**src/rtl/mem_port_arbiter.sv**
```systemverilog
// mem_port_arbiter
//   Shares one single-port memory between the fetch path (if_*) and the
//   load/store path (d_*). One transaction is outstanding at a time. The
//   grant, and the memory strobe for it, are issued combinationally in an idle
//   cycle. The response is returned LAT cycles after the grant.
//
//   Parameters: ADDR_W, DATA_W (strobe width DATA_W/8), LAT (1..7), STARVE_MAX (1..15)
//   Ports:
//     clk, rst                     clock, synchronous active-high reset
//     if_req/if_addr               fetch request (held until if_gnt)
//     if_gnt/if_rvalid/if_rdata    fetch grant, response pulse, response data
//     d_req/d_we/d_addr/d_wdata/d_wstrb   load/store request (held until d_gnt)
//     d_gnt/d_rvalid/d_rdata       data grant, response pulse, load data (0 for stores)
//     mem_en/mem_we/mem_addr/mem_wdata/mem_wstrb/mem_rdata   memory macro port
//     busy                         a transaction is waiting for its read latency
//     if_stall_cnt/d_stall_cnt     saturating counts of cycles with req && !gnt
//
//   Optional feature macro: MEM_ARB_PERF_EN. When it is defined the stall
//   counters are built. When it is undefined both counter ports read 32'h0.
module mem_port_arbiter #(
   parameter int ADDR_W     = 64,
   parameter int DATA_W     = 64,
   parameter int LAT        = 2,
   parameter int STARVE_MAX = 4
) (
   input  logic                  clk,
   input  logic                  rst,
   input  logic                  if_req,
   input  logic [ADDR_W-1:0]     if_addr,
   output logic                  if_gnt,
   output logic                  if_rvalid,
   output logic [DATA_W-1:0]     if_rdata,
   input  logic                  d_req,
   input  logic                  d_we,
   input  logic [ADDR_W-1:0]     d_addr,
   input  logic [DATA_W-1:0]     d_wdata,
   input  logic [DATA_W/8-1:0]   d_wstrb,
   output logic                  d_gnt,
   output logic                  d_rvalid,
   output logic [DATA_W-1:0]     d_rdata,
   output logic                  mem_en,
   output logic                  mem_we,
   output logic [ADDR_W-1:0]     mem_addr,
   output logic [DATA_W-1:0]     mem_wdata,
   output logic [DATA_W/8-1:0]   mem_wstrb,
   input  logic [DATA_W-1:0]     mem_rdata,
   output logic                  busy,
   output logic [31:0]           if_stall_cnt,
   output logic [31:0]           d_stall_cnt
);

   localparam int SW = DATA_W/8;
   localparam logic [0:0] IDLE = 1'b0;
   localparam logic [0:0] WAIT = 1'b1;
   // cnt holds the number of WAIT cycles still to run. The response cycle
   // itself is spent in IDLE, so the next grant can overlap it.
   localparam logic [2:0] CNT_LOAD   = 3'(LAT - 1);
   localparam logic [3:0] STARVE_LIM = 4'(STARVE_MAX);

   logic [0:0]        state;
   logic              owner_d;     // 1: data path owns the transaction, 0: fetch
   logic              op_wr;
   logic [2:0]        cnt;
   logic [3:0]        starve;
   logic              rsp_pend;
   logic [DATA_W-1:0] if_hold;
   logic [DATA_W-1:0] d_hold;
   logic              can_grant;
   logic              fetch_win;

   // Arbitration: data wins unless fetch has been passed over STARVE_MAX times.
   always_comb begin
      can_grant = (state == IDLE) && !rst;
      fetch_win = if_req && (!d_req || (starve >= STARVE_LIM));
      if_gnt    = can_grant && fetch_win;
      d_gnt     = can_grant && d_req && !fetch_win;
   end

   // Memory port: pass the granted requester straight through. Otherwise drive 0.
   always_comb begin
      mem_en    = 1'b0;
      mem_we    = 1'b0;
      mem_addr  = {ADDR_W{1'b0}};
      mem_wdata = {DATA_W{1'b0}};
      mem_wstrb = {SW{1'b0}};
      if (d_gnt) begin
         mem_en    = 1'b1;
         mem_we    = d_we;
         mem_addr  = d_addr;
         mem_wdata = d_wdata;
         mem_wstrb = d_wstrb;
      end else if (if_gnt) begin
         mem_en    = 1'b1;
         mem_addr  = if_addr;
      end else begin
         mem_en    = 1'b0;
         mem_we    = 1'b0;
      end
   end

   // Response routing: memory data is valid during the response cycle only,
   // so it passes through then. Each port holds its last value otherwise.
   always_comb begin
      if_rvalid = rsp_pend && !owner_d && !rst;
      d_rvalid  = rsp_pend && owner_d && !rst;
      if (if_rvalid) begin
         if_rdata = mem_rdata;
      end else begin
         if_rdata = if_hold;
      end
      if (d_rvalid) begin
         d_rdata = op_wr ? {DATA_W{1'b0}} : mem_rdata;
      end else begin
         d_rdata = d_hold;
      end
   end

   assign busy = (state == WAIT);

   // Transaction sequencer: grant -> WAIT for LAT-1 cycles -> response cycle.
   always_ff @(posedge clk) begin
      if (rst) begin
         state    <= IDLE;
         owner_d  <= 1'b0;
         op_wr    <= 1'b0;
         cnt      <= 3'd0;
         rsp_pend <= 1'b0;
      end else begin
         rsp_pend <= 1'b0;
         case (state)
            IDLE: begin
               if (if_gnt || d_gnt) begin
                  owner_d <= d_gnt;
                  op_wr   <= d_gnt && d_we;
                  cnt     <= CNT_LOAD;
                  if (LAT == 1) begin
                     rsp_pend <= 1'b1;
                  end else begin
                     state <= WAIT;
                  end
               end
            end
            WAIT: begin
               if (cnt <= 3'd1) begin
                  state    <= IDLE;
                  cnt      <= 3'd0;
                  rsp_pend <= 1'b1;
               end else begin
                  cnt <= cnt - 3'd1;
               end
            end
            default: state <= IDLE;
         endcase
      end
   end

   // Last-delivered read data for each requester.
   always_ff @(posedge clk) begin
      if (rst) begin
         if_hold <= {DATA_W{1'b0}};
         d_hold  <= {DATA_W{1'b0}};
      end else begin
         if (if_rvalid) if_hold <= if_rdata;
         if (d_rvalid)  d_hold  <= d_rdata;
      end
   end

   // Starvation counter: counts data grants while fetch is waiting.
   always_ff @(posedge clk) begin
      if (rst) begin
         starve <= 4'd0;
      end else if (!if_req || if_gnt) begin
         starve <= 4'd0;
      end else if (d_gnt && (starve != 4'hF)) begin
         starve <= starve + 4'd1;
      end
   end

`ifdef MEM_ARB_PERF_EN
   // Saturating stall counters.
   always_ff @(posedge clk) begin
      if (rst) begin
         if_stall_cnt <= 32'd0;
         d_stall_cnt  <= 32'd0;
      end else begin
         if (if_req && !if_gnt && (if_stall_cnt != 32'hFFFF_FFFF)) if_stall_cnt <= if_stall_cnt + 32'd1;
         if (d_req && !d_gnt && (d_stall_cnt != 32'hFFFF_FFFF))    d_stall_cnt  <= d_stall_cnt + 32'd1;
      end
   end
`else
   assign if_stall_cnt = 32'h0;
   assign d_stall_cnt  = 32'h0;
`endif

endmodule

```
**config.mk**
```make
export PLATFORM = asap7
export DESIGN_NAME = mem_port_arbiter
export DESIGN_NICKNAME = d
export VERILOG_FILES = /design/src/rtl/mem_port_arbiter.sv
export SDC_FILE = /design/constraint.sdc
export NUM_CORES = 1
export LEC_CHECK = 0
export ABC_AREA = 1
export BUFFER_PORTS_ARGS = -buffer_cell BUFx2_ASAP7_75t_R
export CORE_MARGIN = 1
export CORE_UTILIZATION = 34
export CORNER = WC
export CTS_BUF_LIST = BUFx4_ASAP7_75t_R
export DETAILED_ROUTE_END_ITERATION = 7
export PLACE_DENSITY_LB_ADDON = 0.15
export SYNTH_ARGS = -nofsm -noshare
export SYNTH_HDL_FRONTEND = slang
export SYNTH_SLANG_ARGS = --single-unit
```
**constraint.sdc**
```tcl
# times in ps, capacitances in fF
create_clock -name clk -period 520 [get_ports clk]
set_input_delay 0 -clock clk [delete_from_list [all_inputs] [get_ports clk]]
set_output_delay 0 -clock clk [all_outputs]
set_load 3 [all_outputs]
```
==> results.json <==
{
  "place_ws_ps": 67.40,
  "placed_area_um2": 162.8,
  "finalSetupViolCount": 0,
  "crit_family": "buffers and inverters",
  "timing.critical_path.slowest_cell_delay_ps": 89,
  "rsz0062_at_grt": "true",
  "tritoncts": "done",
  "whs_ps": 5.479,
  "finalMaxSlewViolations": 0,
  "path_class": "reg -> out",
  "grt_pass1_vias": 11590,
  "status": "finished clean",
  "nNetsFinal": 2079,
  "drtPass1Iterations": 4,
  "path_buf_inv": 3,
  "syn-cell-area_um2": 126.9,
  "critPathLaunchType": "flop",
  "num_vias": 12194,
  "max-slew-margin-rel_pct": 13.75,
  "vias_per_cell": 6.209,
  "start_util_pct": 34.34,
  "hp-class": "in -> reg",
  "drv_cap": 0,
  "tightest_slew_ps": 276.0,
  "syn_avg_cell_area_um2": 0.1193,
  "htree_levels": 4,
  "post_route_cells_drive_above_1_share_pct": 56.64,
  "hold_violations": 0,
  "ys_seq_area_share_pct": 31.94,
  "io_buffers": 539,
  "min_period_ps": 507.8,
  "skew_ps": 8.981,
  "path_cells": "NAND2x1 -> OAI21x1 -> BUFx12 -> BUFx16f -> AND3x1 -> AO21x1 -> BUFx2",
  "worstPathArrival_ps": 508,
  "finalInstanceArea_um2": 185.1,
  "grt_pass1_wl_um": 6467,
  "fmax_mhz": 1969,
  "m2_length_um": 1414,
  "layout_setup_ws_ps": 12.23,
  "r2r_start": "rsp_pend",
  "wl_m4_um": 648,
  "place_congestion": 0.6509,
  "gr-total-overflow": 0,
  "final_min_period_over_clock_period_pct": 97.65,
  "total_power_mw": 0.5625,
  "grt_max_degree": 73,
  "critPathSlowestCell": "DFFHQNx1",
  "die_y_um": 21.32,
  "area_delta_synth_final_pct": 45.87,
  "p_per_area_nw_per_um2": 3039,
  "initialDrtViolationCount": 185,
  "crit_fanout": 72,
  "clockBufferDepth": 2,
  "fp.coreArea_um2": 369.6,
  "track_usage_pct": 11.40,
  "cts_num_sinks": 139,
  "end_kind": "output port",
  "yosysWarnings": 1,
  "critPathRequiredTime_ps": 520,
  "netlist_instances": 1064,
  "dieArea_um2": 454.5,
  "ios": 604,
  "cts-root-buf": "BUFx4",
  "ant_nets": 0,
  "hold_start": "mem_rdata[62]",
  "antenna_cells": 0,
  "routed_wl_um": 4512,
  "startpoint": "starve[2]",
  "synth_seq_cells": 139,
  "dr_wl_m3_um": 2137,
  "hpwl_um": 3433,
  "p_leak_nw": 2871,
  "num_rows": 71,
  "tns_ps": 0,
  "clkSlewWorstSetupHoldPaths_ps": 36,
  "yosysUniqueCellTypes": 27,
  "cts_buffers": 17,
  "wl_per_cell_um": 2.297,
  "ir_drop_v": 0.001330,
  "die_x_um": 21.32,
  "drc_errors": 0,
  "clk_latency_ps": 111
}
[final cells by class]
class / count / area (um^2)
clock inverter: 13 / 0.9769
sequential: 139 / 40.53
clock buffer: 18 / 1.837
tap: 142 / 4.141
fill: 2091 / 184.5
timing repair buffer: 813 / 60.90
inverter: 79 / 3.660
multi-input combinational: 694 / 70.13
tie: 64 / 2.799
timing repair inverter: 2 / 0.1166
[path summary, 6_finish.rpt]
check                                    end  slack [ps]  depth (start not counted)
worst max register to register   if_hold[21]         108                          8
worst min register to register        cnt[0]          96                          1
worst max-delay path            mem_addr[63]          12                          7
worst min-delay path              d_hold[62]           5                          6
[report_power, final]
group | internal (mW) | total [mW] | switching, mW
Clock | 0.0567 | 0.152 | 0.0952
Sequential | 0.252 | 0.254 | 0.00149
Combinational | 0.0728 | 0.157 | 0.0814
[kinds of logic (layout without fill, tap and decap cells)]
kind of cell | count (synthesis) | in the layout | share of synthesized area (%)
buffers and inverters | 230 | 925 | 12.81
XOR/XNOR | 1 | 1 | 0.1264
flip-flops | 139 | 139 | 31.94
AND/OR/NAND/NOR | 485 | 485 | 37.47
AO/OA/AOI/OAI | 208 | 208 | 17.61
other | 1 | 64 | 0.03447
[worst reg2reg max path: stages, from the launching register on]
cell	delay, ps
DFFHQNx1	87
INVx1	19
AND3x1	49
BUFx6f	42
BUFx5	80
NAND2x2	34
OAI21x1	19
BUFx2	37
AND2x4	26
[routing by layer]
layer | part of all wire (%) | GRT usage [%] | up-vias
M1 | - | - | 4815
M3 | 47 | 23.38 | 917
M2 | 31 | 20.00 | 6083
M5 | 6.9 | 4.609 | 2
M4 | 14 | 7.940 | 377
M7 | 0 | 0 | -
M6 | 0 | 0 | 0
[timing repair]
item                                    in CTS  in global routing
hold buffers                               228                 17
pin swaps                                    0                  7
setup buffers                                2                  3
endpoints found under the setup margin     101                137
hold endpoints to repair                   134                 20
gates resized for setup                     10                 18
gates cloned                                 0                  5
[synthesized netlist by cell type (all sizes together)]
cell      n  area [um^2]
XNOR2     1       0.1604
TIELO     1      0.04374
AOI21    70        8.165
AND2     66        8.398
NOR2      9       0.7873
AOI211    1       0.1750
OAI21    67        7.815
NOR3      1       0.1604
OR2      65        5.686
DFFHQN  139        40.53
AND3    137        11.98
AO21     65        5.686
NAND3     1       0.1604
INV      79        3.543
NAND2   139        14.49
OR3      66        5.774
BUF     151        12.71
AND4      1       0.1021
OA21      5       0.5103
[placed cells by master (no fill, tap or decap), drive strengths merged]
cell type | Yosys | layout
AOI211 | 1 | 1
AND4 | 1 | 1
AND3 | 137 | 137
AO21 | 65 | 65
BUF | 151 | 831
OR3 | 66 | 66
INV | 79 | 94
XNOR2 | 1 | 1
OAI21 | 67 | 67
NAND3 | 1 | 1
DFFHQN | 139 | 139
AOI21 | 70 | 70
NAND2 | 139 | 139
NOR3 | 1 | 1
NOR2 | 9 | 9
AND2 | 66 | 66
OR2 | 65 | 65
OA21 | 5 | 5
TIELO | 1 | 64
[state kept, by name, indices dropped and copies added (netlist names)]
| signal | cells |
|---|---|
| starve | 4 |
| op_wr | 1 |
| busy | 1 |
| owner_d | 1 |
| rsp_pend | 1 |
| cnt | 3 |
| if_hold | 64 |
| d_hold | 64 |
[through the flow]
step / cells / utilization (%)
after floorplan: 1127 / -
after global placement: 1678 / 44.05
after detailed placement: 1678 / 44.05
after CTS: 1939 / 49.44
after global routing: 1964 / 50.08
final: 1964 / 50.08
Power figures use the tool's default switching activity.
